File: config.mk
export PLATFORM = ihp-sg13g2
export DESIGN_NAME = fifo_rd_ptr_empty
export DESIGN_NICKNAME = d
export VERILOG_FILES = /design/src/rtl/fifo_rd_ptr_empty.sv
export SDC_FILE = /design/constraint.sdc
export NUM_CORES = 1
export LEC_CHECK = 0
export ABC_AREA = 1
export BUFFER_PORTS_ARGS = -buffer_cell sg13g2_buf_2
export CORE_AREA = 22 22 85 88
export DETAILED_ROUTE_END_ITERATION = 12
export DIE_AREA = 0 0 107 110
export GPL_ROUTABILITY_DRIVEN = 1
export GPL_TIMING_DRIVEN = 0
export SETUP_SLACK_MARGIN = 0.4
export SLEW_MARGIN = 20
export SYNTH_ARGS = -nofsm -noshare
export SYNTH_HDL_FRONTEND = slang
export SYNTH_SLANG_ARGS = --single-unit
File: constraint.sdc
create_clock -name clk -period 3.8 [get_ports clk]
set_clock_uncertainty 0.15 [all_clocks]
set_input_delay 0.19 -clock clk [delete_from_list [all_inputs] [get_ports clk]]
set_output_delay 0.19 -clock clk [all_outputs]
set_load 0.1 [all_outputs]
File: src/rtl/fifo_rd_ptr_empty.sv
// rtl/fifo_rd_ptr_empty.sv - read-domain pointer, Gray pointer export and empty/level status of the async FIFO
//
// Optional feature macro: RD_UNDERFLOW_FLAG_EN (sticky read-while-empty flag).
//
// Ports:
//   clk          read-domain clock
//   rst_n        asynchronous active-low reset
//   rd_inc       read request from the consumer
//   sync_wr_ptr  Gray write pointer, already synchronized into clk
//   rd_accept    rd_inc & ~empty, memory read enable (combinational)
//   rd_addr      binary memory read address
//   rd_ptr       registered Gray read pointer for the write-domain synchronizer
//   empty        registered empty flag
//   almost_empty registered, level <= AE_LEVEL
//   rd_level     registered fill level, 0..2^ADDR_SIZE
//   underflow    sticky read-while-empty flag (0 unless RD_UNDERFLOW_FLAG_EN)

module fifo_rd_ptr_empty #(
    parameter int ADDR_SIZE = 3,
    parameter int PTR_SIZE  = ADDR_SIZE + 1,
    parameter int AE_LEVEL  = 1
) (
    input  logic                 clk,
    input  logic                 rst_n,
    input  logic                 rd_inc,
    input  logic [PTR_SIZE-1:0]  sync_wr_ptr,
    output logic                 rd_accept,
    output logic [ADDR_SIZE-1:0] rd_addr,
    output logic [PTR_SIZE-1:0]  rd_ptr,
    output logic                 empty,
    output logic                 almost_empty,
    output logic [PTR_SIZE-1:0]  rd_level,
    output logic                 underflow
);

    localparam logic [PTR_SIZE-1:0] AE_THRESH = PTR_SIZE'(AE_LEVEL);

    logic [PTR_SIZE-1:0] rd_bin;
    logic [PTR_SIZE-1:0] rd_bin_next;
    logic [PTR_SIZE-1:0] rd_gray_next;
    logic [PTR_SIZE-1:0] wr_bin;
    logic [PTR_SIZE-1:0] level_next;

    // A read while empty is dropped here, so the pointer can never pass the writer.
    assign rd_accept    = rd_inc & ~empty;
    assign rd_bin_next  = rd_bin + {{(PTR_SIZE-1){1'b0}}, rd_accept};
    assign rd_gray_next = rd_bin_next ^ (rd_bin_next >> 1);
    assign rd_addr      = rd_bin[ADDR_SIZE-1:0];

    // Gray to binary: each bit is the XOR of itself and every more significant bit.
    always_comb begin
        wr_bin = sync_wr_ptr;
        for (int i = 1; i < PTR_SIZE; i++) begin
            wr_bin = wr_bin ^ (sync_wr_ptr >> i);
        end
    end

    // Level uses the post-read pointer so status reflects the word just consumed.
    assign level_next = wr_bin - rd_bin_next;

    always_ff @(posedge clk or negedge rst_n) begin
        if (!rst_n) begin
            rd_bin       <= '0;
            rd_ptr       <= '0;
            empty        <= 1'b1;
            almost_empty <= 1'b1;
            rd_level     <= '0;
        end else begin
            rd_bin       <= rd_bin_next;
            rd_ptr       <= rd_gray_next;
            empty        <= (rd_gray_next == sync_wr_ptr);
            almost_empty <= (level_next <= AE_THRESH);
            rd_level     <= level_next;
        end
    end

`ifdef RD_UNDERFLOW_FLAG_EN
    logic underflow_q;

    always_ff @(posedge clk or negedge rst_n) begin
        if (!rst_n) begin
            underflow_q <= 1'b0;
        end else if (rd_inc && empty) begin
            underflow_q <= 1'b1;
        end
    end

    assign underflow = underflow_q;
`else
    assign underflow = 1'b0;
`endif

endmodule

==> flow_summary.json, run 1 <==
{
  "relSlewSlack": 0.912,
  "reg2reg_from": "empty$_DFF_PN1_",
  "path_clk_slew_ps": 80,
  "drt_pass1_iterations": 4,
  "synth-xor-area-share": 0.130,
  "vias_per_cell": 4.95,
  "dp.final_hpwl_mm": 1.81,
  "seq_area_frac_synth": 0.517,
  "wl_per_cell_um": 20.6,
  "fin_crit_sh": 0.374,
  "drtAntennaViolNets": 0,
  "die_y_um": 110,
  "maxSlewViolCount": 0,
  "postCtsSetupBuffers": 0,
  "synth_comb_area_leader": "simple AND/OR/NAND/NOR gates",
  "leakagePower_nw": 166,
  "die_w_um": 107,
  "p_sw_frac": 0.485,
  "rr_endpoint": "almost_empty$_DFF_PN1_",
  "p_int_mw": 0.404,
  "netlist_area_um2": 1230,
  "cp_slowest_cell": "dfrbpq_1",
  "cp-end-kind": "flop",
  "pwr-share-seq": 0.372,
  "grt_max_degree": 9,
  "yosys_warnings": 1,
  "core_um2": 4040,
  "setup_viol_count_final": 0,
  "cts_tree": "built",
  "grt_overflow_total": 0,
  "design_area_um2": 1460,
  "nFillCells": 273,
  "synthSimpleGateAreaFrac": 0.247,
  "fin_tns_setup_ps": 0,
  "start_util": 0.305,
  "drc": 0,
  "cts_max_path_buffers": 2,
  "min_path_type": "in -> reg",
  "synth-compound-area-share": 0.0265,
  "synth_area_leaders": "dfrbpq_1 52%, xnor2_1 12%, nand2_2 7.1%",
  "n_antenna_cell": 0,
  "setup.worst_path.end": "almost_empty$_DFF_PN1_",
  "drt_iter0_drc": 26,
  "io_pins": 22,
  "path_buf_inv": 1,
  "cts-root-buf": "buf_2",
  "ys_types": 17,
  "startpoint": "empty$_DFF_PN1_",
  "rows": 17,
  "hold_violations": 0,
  "max_stage_delay_ps": 210,
  "syn_inst": 77,
  "port_buffers": 20,
  "required_ps": 3710,
  "multi_input_area_um2": 497,
  "rsz0062_at_grt": "false",
  "period_needed_ps": 1420,
  "ys_ff_latch": 13,
  "nWellTaps": 0,
  "wl_mm": 2.12,
  "cp_top_family": "simple AND/OR/NAND/NOR gates",
  "rr_worst_depth": 9,
  "hp-start": "rd_inc",
  "yosysTopAreaCell": "dfrbpq_1",
  "crit_fanout": 3,
  "area_growth_pct": 18.6,
  "crit_type": "reg -> reg",
  "gp_congestion": 0.471,
  "drive_gt1_frac": 0.340,
  "vias": 510,
  "critPathLaunchType": "flop",
  "syn_nets": 84,
  "cp.depth": 9,
  "clock_latency_ps": 170,
  "totalPowerFinal_mw": 0.784,
  "placed_area_um2": 1430,
  "synth_top_area_share": 0.517,
  "track_usage": 0.0272,
  "syn_area_per_cell_um2": 16.0,
  "p_switching_mw": 0.380,
  "grt_first_pass_wirelength_mm": 3.42,
  "clkPwrFrac": 0.057,
  "cts-hold-fix-buffers": 0,
  "status": "finished, final reports clean",
  "antenna_found_initial": 0,
  "cts_resized": 0,
  "seqCellArea_um2": 637,
  "cts-buffers-inserted": 3,
  "rrSetupSlack_ps": 2380,
  "die_area_um2": 11800,
  "ir_worst_vdd_mv": 2.23,
  "drv_fanout": 0,
  "max_slew.worst_pin.slew_ps": 222,
  "htreeDepth": 1,
  "max_cap_violations": 0,
  "nNetsFinal": 111,
  "max_freq_mhz": 703,
  "cp.arrival_ps": 1330,
  "cp_cell_sequence": "nand2_2 > inv_4 > nand3_1 > nand2b_2 > xnor2_1 > xnor2_1 > nand3_1 > nor2b_1 > a21oi_2",
  "clock-sinks": 13,
  "grt_pass1_vias": 525,
  "p_per_area_nw_per_um2": 537,
  "combPwrFrac": 0.571,
  "synthMuxAreaShare": 0
}
## Yosys cell counts, drive strengths merged
master and n:
nand3 7, nor2 2, dfrbpq 13, a21oi 3, xnor2 10, buf 1, nor2b 1, tielo 1
nand2 19, nand2b 5, inv 14, xor2 1
## per-stage QoR
stage / instances / util / hold WS [ps] / setup WS, ps
final: 103 / 0.361 / 159 / 2380
after global routing: 103 / 0.361 / 181 / 2250
after CTS: 103 / 0.361 / 160 / 2360
after global placement: 97 / 0.350 / 169 / 2330
after detailed placement: 99 / 0.353 / 181 / 2320
after floorplan: 77 / - / 137 / 2210
## worst register-to-register path: cells and delay by family, from the launching register on
kind                   cells  stage delay [ps]
AO/OA/AOI/OAI              1               50
AND/OR/NAND/NOR            5              620
buffers and inverters      1               30
flip-flops                 1              210
XOR/XNOR                   2              270
## cells by family after synthesis
family / Yosys count
AND/OR/NAND/NOR: 34
buffers and inverters: 15
flip-flops: 13
XOR/XNOR: 11
AO/OA/AOI/OAI: 3
other: 1
## cell type report
class / count / area share
repair buffers: 22 / 0.134
clock inverters: 1 / 0.00373
flip-flops and latches: 13 / 0.436
tie cells: 1 / 0.00497
multi-input cells: 48 / 0.340
inverters: 14 / 0.0571
plain buffers: 1 / 0.00497
clock buffers: 3 / 0.0186
## power groups by stage
| stage | logic (mW) | registers [mW] | clock network, mW |
|---|---|---|---|
| 2_1_floorplan | 0.171 | 0.493 | 0 |
| 3_3_place_gp | 0.448 | 0.294 | 0 |
| 3_5_place_dp | 0.454 | 0.295 | 0 |
| 4_1_cts | 0.455 | 0.292 | 0.0445 |
| 5_1_grt | 0.481 | 0.297 | 0.0502 |
| 6_report | 0.448 | 0.292 | 0.0445 |
## cells in the final DEF (no fill, tap or decap)
cell / count
a21oi_1: 2
a21oi_2: 1
buf_1: 3
buf_2: 23
dfrbpq_1: 13
inv_1: 13
inv_2: 1
inv_4: 1
nand2_1: 11
nand2_2: 8
nand2b_1: 4
nand2b_2: 1
nand3_1: 7
nor2_1: 2
nor2b_1: 1
tielo: 1
xnor2_1: 10
xor2_1: 1
## flip-flops by register name, indices dropped and copies added (netlist names)
| register | cells |
|---|---|
| almost_empty | 1 |
| empty | 1 |
| rd_bin | 4 |
| rd_level | 4 |
| rd_ptr | 3 |
## worst min path at each step
stage / end / cells after the start
final: rd_bin[0]$_DFF_PN0_ / 3
after global routing: rd_bin[0]$_DFF_PN0_ / 3
after CTS: rd_bin[0]$_DFF_PN0_ / 3
after detailed placement: rd_ptr[2]$_DFF_PN0_ / 1
after global placement: rd_ptr[2]$_DFF_PN0_ / 1
after floorplan: almost_empty$_DFF_PN1_ / 0
## layer usage
metal / up-vias / track usage / wire length [um]
Metal3: 6 / 0.0366 / 910
Metal4: 0 / 0 / 27
Metal5: - / 0 / 0
Metal2: 214 / 0.0768 / 1180
Metal1: 290 / - / -
No activity file was read; power rests on OpenSTA's default activity.
==> inputs of run 2 (changes only) <==
ABC_AREA = 0   (was 1)
PLACE_DENSITY = 0.69   (was unset)
clock period = 1.4 ns   (was 3.8 ns; I/O delays follow)
==> flow_summary.json, run 2 <==
{
  "crit_type": "reg -> reg",
  "relSlewSlack": 0.880,
  "pwr-share-seq": 0.285,
  "rrSetupSlack_ps": -20,
  "port_buffers": 19,
  "max_cap_violations": 0,
  "seq_area_frac_synth": 0.354,
  "cp.arrival_ps": 1330,
  "max_freq_mhz": 705,
  "reg2reg_from": "rd_bin[0]$_DFF_PN0_",
  "grt_pass1_vias": 996,
  "die_area_um2": 11800,
  "cp-end-kind": "flop",
  "grt_overflow_total": 0,
  "n_antenna_cell": 0,
  "hp-start": "sync_wr_ptr[2]",
  "hold_violations": 0,
  "dpl.cell_count": 154,
  "rr_endpoint": "almost_empty$_DFF_PN1_",
  "p_switching_mw": 1.39,
  "syn_nets": 133,
  "start_util": 0.445,
  "cts_max_path_buffers": 2,
  "rsz0062_at_grt": "true",
  "p_sw_frac": 0.477,
  "ir_worst_vdd_mv": 7.07,
  "yosysMostFrequentCell": "xnor2_1",
  "syn_inst": 126,
  "htreeDepth": 1,
  "drc": 0,
  "rows": 17,
  "drt_pass1_iterations": 4,
  "combPwrFrac": 0.675,
  "yosys_warnings": 1,
  "p_int_mw": 1.53,
  "ys_types": 25,
  "netlist_area_um2": 1800,
  "ys_ff_latch": 13,
  "rr_worst_depth": 9,
  "clkPwrFrac": 0.040,
  "track_usage": 0.0495,
  "drtAntennaViolNets": 0,
  "layout.cells.non_filler": 183,
  "area_growth_pct": 35.9,
  "wl_metal2_mm": 2.21,
  "vias_per_cell": 6.08,
  "finalHoldWorstSlack_ps": 32.0,
  "path_clk_slew_ps": 70,
  "die_y_um": 110,
  "leakagePower_nw": 120,
  "period_needed_ps": 1420,
  "p_per_area_nw_per_um2": 1200,
  "maxSlewViolCount": 0,
  "max_slew.worst_pin.slew_ps": 300,
  "final_common_cell": "buf_2",
  "wl_per_cell_um": 22.8,
  "drv_fanout": 0,
  "min_path_type": "in -> reg",
  "nFillCells": 207,
  "wl_metal4_um": 239,
  "mostFrequentLayoutCells": "34 x buf_2, 24 x buf_1, 16 x xnor2_1, 10 x nand3_1, 9 x dfrbpq_1",
  "io_pins": 22,
  "clock_latency_ps": 170,
  "wl_mm": 4.16,
  "required_ps": 1310,
  "grt_max_degree": 9,
  "core_um2": 4040,
  "seqCellArea_um2": 644,
  "cts-buffers-inserted": 3,
  "critPathLaunchType": "flop",
  "die_w_um": 107,
  "synth_ff_type": "dfrbpq_1",
  "yosysTopAreaCell": "dfrbpq_1",
  "synth_top_area_share": 0.354,
  "multi_input_area_um2": 1030,
  "drt_iter0_drc": 130,
  "cts_tree": "built",
  "crit_fanout": 4,
  "synth_common_cells": "16 x xnor2_1, 13 x dfrbpq_1, 10 x nand3_1",
  "clock-sinks": 13,
  "hold-path-endpoint": "empty$_DFF_PN1_",
  "synth_area_leaders": "dfrbpq_1 35%, xnor2_1 13%, nand3_1 5.0%",
  "status": "finished, violations left",
  "nWellTaps": 0,
  "dp.final_hpwl_mm": 3.01,
  "nNetsFinal": 191,
  "metal3_length_mm": 1.72,
  "grt_first_pass_wirelength_mm": 6.52,
  "fin_crit_sh": 1.01,
  "vias": 1113,
  "violations": "setup timing",
  "setup_viol_count_final": 1,
  "timing.final.ws_setup_ps": -19.2,
  "gp_congestion": 0.471,
  "largestRegisters": "rd_bin: 4 flops, rd_level: 4 flops, rd_ptr: 3 flops",
  "drive_gt1_frac": 0.317,
  "antenna_found_initial": 0,
  "cts-root-buf": "buf_2",
  "syn_area_per_cell_um2": 14.3,
  "whs_path_depth": 3
}
## run 2: cell count changes after synthesis, moves of 5 or more
cell	previous run	this run
nand2_2	8	0
inv_1	12	7
xnor2_1	10	16
nor2_1	2	8
nand4_1	0	7
buf_1	1	8
a22oi_1	0	5
o21ai_1	0	8
## run 2: how the worst max path moves through the flow
stage,start,to,slack (ps),cells past startpoint
floorplan,rd_bin[0]$_DFF_PN0_,almost_empty$_DFF_PN1_,-150,8
global placement,rd_bin[0]$_DFF_PN0_,almost_empty$_DFF_PN1_,-50,8
detailed placement,rd_bin[1]$_DFF_PN0_,almost_empty$_DFF_PN1_,-160,8
CTS,rd_bin[1]$_DFF_PN0_,almost_empty$_DFF_PN1_,3,8
global route,rd_bin[0]$_DFF_PN0_,almost_empty$_DFF_PN1_,-70,9
finish,rd_bin[0]$_DFF_PN0_,almost_empty$_DFF_PN1_,-20,9
## run 2: critical path: stages, from the launching register on
cell and delay, ps:
dfrbpq_2 210, buf_8 70, and4_1 160, buf_8 90, xnor2_1 130, buf_2 130, mux2_1 100, nand2_2 50
a22oi_1 120, a22oi_1 100
## run 2: area by class of cell
type | instances | area share
flip-flops and latches | 13 | 0.263
inverters | 7 | 0.0185
multi-input cells | 94 | 0.422
repair buffers | 53 | 0.224
tie cells | 1 | 0.00297
clock inverters | 1 | 0.00223
clock buffers | 3 | 0.0111
plain buffers | 11 | 0.0556
## run 2: timing repair
item / CTS / global route
setup buffers: 20 / 5
hold buffers: 0 / 0
resized for setup: 25 / 13
pin swaps: 15 / 13
endpoints found under the setup margin: 13 / 13
hold endpoints to repair: 0 / 0
## run 2: layer usage
metal	share of wire	global-route usage	up-vias
Metal1	-	-	555
Metal5	0	0	-
Metal3	0.41	0.0637	42
Metal4	0.057	0	0
Metal2	0.53	0.143	516
## run 2: cell families (layout without fill, tap and decap cells)
family,after synthesis,after routing,share of synthesized area
AND/OR/NAND/NOR,50,50,0.253
AO/OA/AOI/OAI,24,24,0.141
XOR/XNOR,19,19,0.153
buffers and inverters,18,75,0.0847
other,1,1,0.00403
flip-flops,13,13,0.354
multiplexers,1,1,0.0101
## run 2: metrics by stage
step           worst slack, ps  utilization  instance area (um2)  TNS (ps)  total power [mW]
2_1_floorplan             -147            -                 1810      -360              2.13
3_3_place_gp             -52.5        0.491                 1980     -64.9              2.40
3_5_place_dp              -156        0.507                 2050      -207              2.47
4_1_cts                   2.60        0.584                 2360         0              2.81
5_1_grt                  -72.4        0.605                 2450      -109              3.07
6_report                 -19.2        0.605                 2450     -19.2              2.93
## run 2: power by group through the flow
stage,Clock [mW],Sequential (mW),Combinational [mW]
after detailed placement,0,0.842,1.62
final,0.118,0.833,1.97
after floorplan,0,1.38,0.747
after global placement,0,0.838,1.56
after CTS,0.121,0.834,1.85
after global routing,0.131,0.845,2.09
==> inputs of run 3 (changes only) <==
clock period = 1.84 ns   (was 1.4 ns; I/O delays follow)
==> flow_summary.json, run 3 (synthesis results as in run 2) <==
{
  "hp-start": "sync_wr_ptr[2]",
  "p_sw_frac": 0.487,
  "p_switching_mw": 1.02,
  "htreeDepth": 1,
  "cts-hold-fix-buffers": 0,
  "drt_pass1_iterations": 4,
  "die_w_um": 107,
  "fin_crit_sh": 0.775,
  "max_cap_violations": 0,
  "cp.arrival_ps": 1330,
  "combPwrFrac": 0.652,
  "grt_first_pass_wirelength_mm": 5.90,
  "p_int_mw": 1.07,
  "max_slew.worst_pin.slew_ps": 296,
  "nWellTaps": 0,
  "critPathLaunchType": "flop",
  "drtAntennaViolNets": 0,
  "n_antenna_cell": 0,
  "maxSlewViolCount": 0,
  "drc": 0,
  "crit_type": "reg -> reg",
  "start_util": 0.445,
  "wl_mm": 4.00,
  "drive_gt1_frac": 0.249,
  "relSlewSlack": 0.882,
  "cts-root-buf": "buf_2",
  "status": "finished, final reports clean",
  "dp.final_hpwl_mm": 3.05,
  "rr_endpoint": "almost_empty$_DFF_PN1_",
  "ir_worst_vdd_mv": 5.45,
  "drv_fanout": 0,
  "cp-end-kind": "flop",
  "rows": 17,
  "final_common_cell": "buf_2",
  "wl_per_cell_um": 23.7,
  "vias": 1036,
  "drt_iter0_drc": 78,
  "area_growth_pct": 24.1,
  "p_per_area_nw_per_um2": 937,
  "rsz0062_at_grt": "true",
  "grt_pass1_vias": 938,
  "setup_viol_count_final": 0,
  "timing.final.ws_setup_ps": 414,
  "max_freq_mhz": 701,
  "pwr-share-seq": 0.305,
  "reg2reg_from": "rd_bin[0]$_DFF_PN0_",
  "period_needed_ps": 1430,
  "largestRegisters": "rd_bin: 4 flops, rd_level: 4 flops, rd_ptr: 3 flops",
  "die_area_um2": 11800,
  "mostFrequentLayoutCells": "26 x buf_2, 21 x buf_1, 16 x xnor2_1, 10 x nand3_1, 9 x dfrbpq_1",
  "leakagePower_nw": 127,
  "path_clk_slew_ps": 70,
  "setup.worst_path.end": "almost_empty$_DFF_PN1_",
  "cts_tree": "built",
  "crit_fanout": 6,
  "clock-sinks": 13,
  "vias_per_cell": 6.13,
  "clock_latency_ps": 170,
  "rrSetupSlack_ps": 410,
  "startpoint": "rd_bin[0]$_DFF_PN0_",
  "required_ps": 1740,
  "grt_overflow_total": 0,
  "core_um2": 4040,
  "cts-buffers-inserted": 3,
  "grt_max_degree": 9,
  "fin_tns_setup_ps": 0,
  "nNetsFinal": 177,
  "port_buffers": 19,
  "cts_max_path_buffers": 2,
  "rr_worst_depth": 9,
  "clkPwrFrac": 0.043,
  "die_y_um": 110,
  "hold_violations": 0,
  "antenna_found_initial": 0,
  "finalHoldWorstSlack_ps": 51.9,
  "io_pins": 22,
  "gp_congestion": 0.471,
  "track_usage": 0.0451,
  "min_path_type": "in -> reg",
  "place_ws_ps": 340
}
==> run 3: cell types whose count changed in the layout (fill, tap and decap cells not counted) <==
cell / change
nor2_2: -2
inv_1: +1
nand2_1: +1
buf_16: -2
a21oi_1: +1
a21oi_2: -1
nand2_2: -1
buf_8: +1
buf_2: -8
buf_4: -2
inv_4: -1
buf_1: -3
nor2_1: +2
==> run 3: power groups by stage <==
stage | combinational (mW) | clock (mW) | sequential (mW)
3_3_place_gp | 1.19 | 0 | 0.637
4_1_cts | 1.26 | 0.0920 | 0.633
5_1_grt | 1.44 | 0.101 | 0.645
2_1_floorplan | 0.566 | 0 | 1.05
3_5_place_dp | 1.23 | 0 | 0.641
6_report | 1.36 | 0.0903 | 0.638
==> run 3: routing by layer <==
| metal | vias up | wire length, um | global-route usage |
|---|---|---|---|
| Metal1 | 526 | - | - |
| Metal2 | 467 | 2210 | 0.125 |
| Metal3 | 43 | 1580 | 0.0605 |
| Metal4 | 0 | 212 | 0.00204 |
| Metal5 | - | 0 | 0 |
==> run 3: worst min path at each step <==
stage | to | cells after the start | slack (ps)
4_1_cts | empty$_DFF_PN1_ | 3 | 50
2_1_floorplan | almost_empty$_DFF_PN1_ | 0 | 40
3_5_place_dp | rd_ptr[2]$_DFF_PN0_ | 1 | 210
5_1_grt | empty$_DFF_PN1_ | 3 | 50
3_3_place_gp | rd_ptr[2]$_DFF_PN0_ | 1 | 180
6_report | empty$_DFF_PN1_ | 3 | 50
==> run 3: per-stage QoR <==
step	util	cell area (um2)	std cells	power [mW]
CTS	0.523	2110	162	1.99
global placement	0.489	1980	145	1.83
floorplan	-	1810	126	1.61
detailed placement	0.506	2040	154	1.87
finish	0.553	2230	169	2.09
global route	0.553	2230	169	2.18
==> run 3: worst max-delay path, stage by stage, from the launching register on <==
cell      delay [ps]
dfrbpq_2         210
buf_8             70
and4_1           150
buf_8             90
xnor2_1          130
buf_1            110
mux2_1           110
nand2_1           70
a22oi_1          120
a22oi_1           90
==> run 3: timing repair <==
item | 4_1_cts | 5_1_grt
resized for setup | 5 | 14
endpoints found under the setup margin | 2 | 4
setup buffers | 4 | 7
pin swaps | 2 | 12
==> run 3: final cells by class <==
type / instances / area, um2
Fill cell: 227 / 1810
Multi-Input combinational cell: 94 / 1020
Sequential cell: 13 / 644
Timing Repair Buffer: 39 / 361
Buffer: 11 / 132
Inverter: 7 / 39.9
Clock buffer: 3 / 27.2
Tie cell: 1 / 7.26
Clock inverter: 1 / 5.44
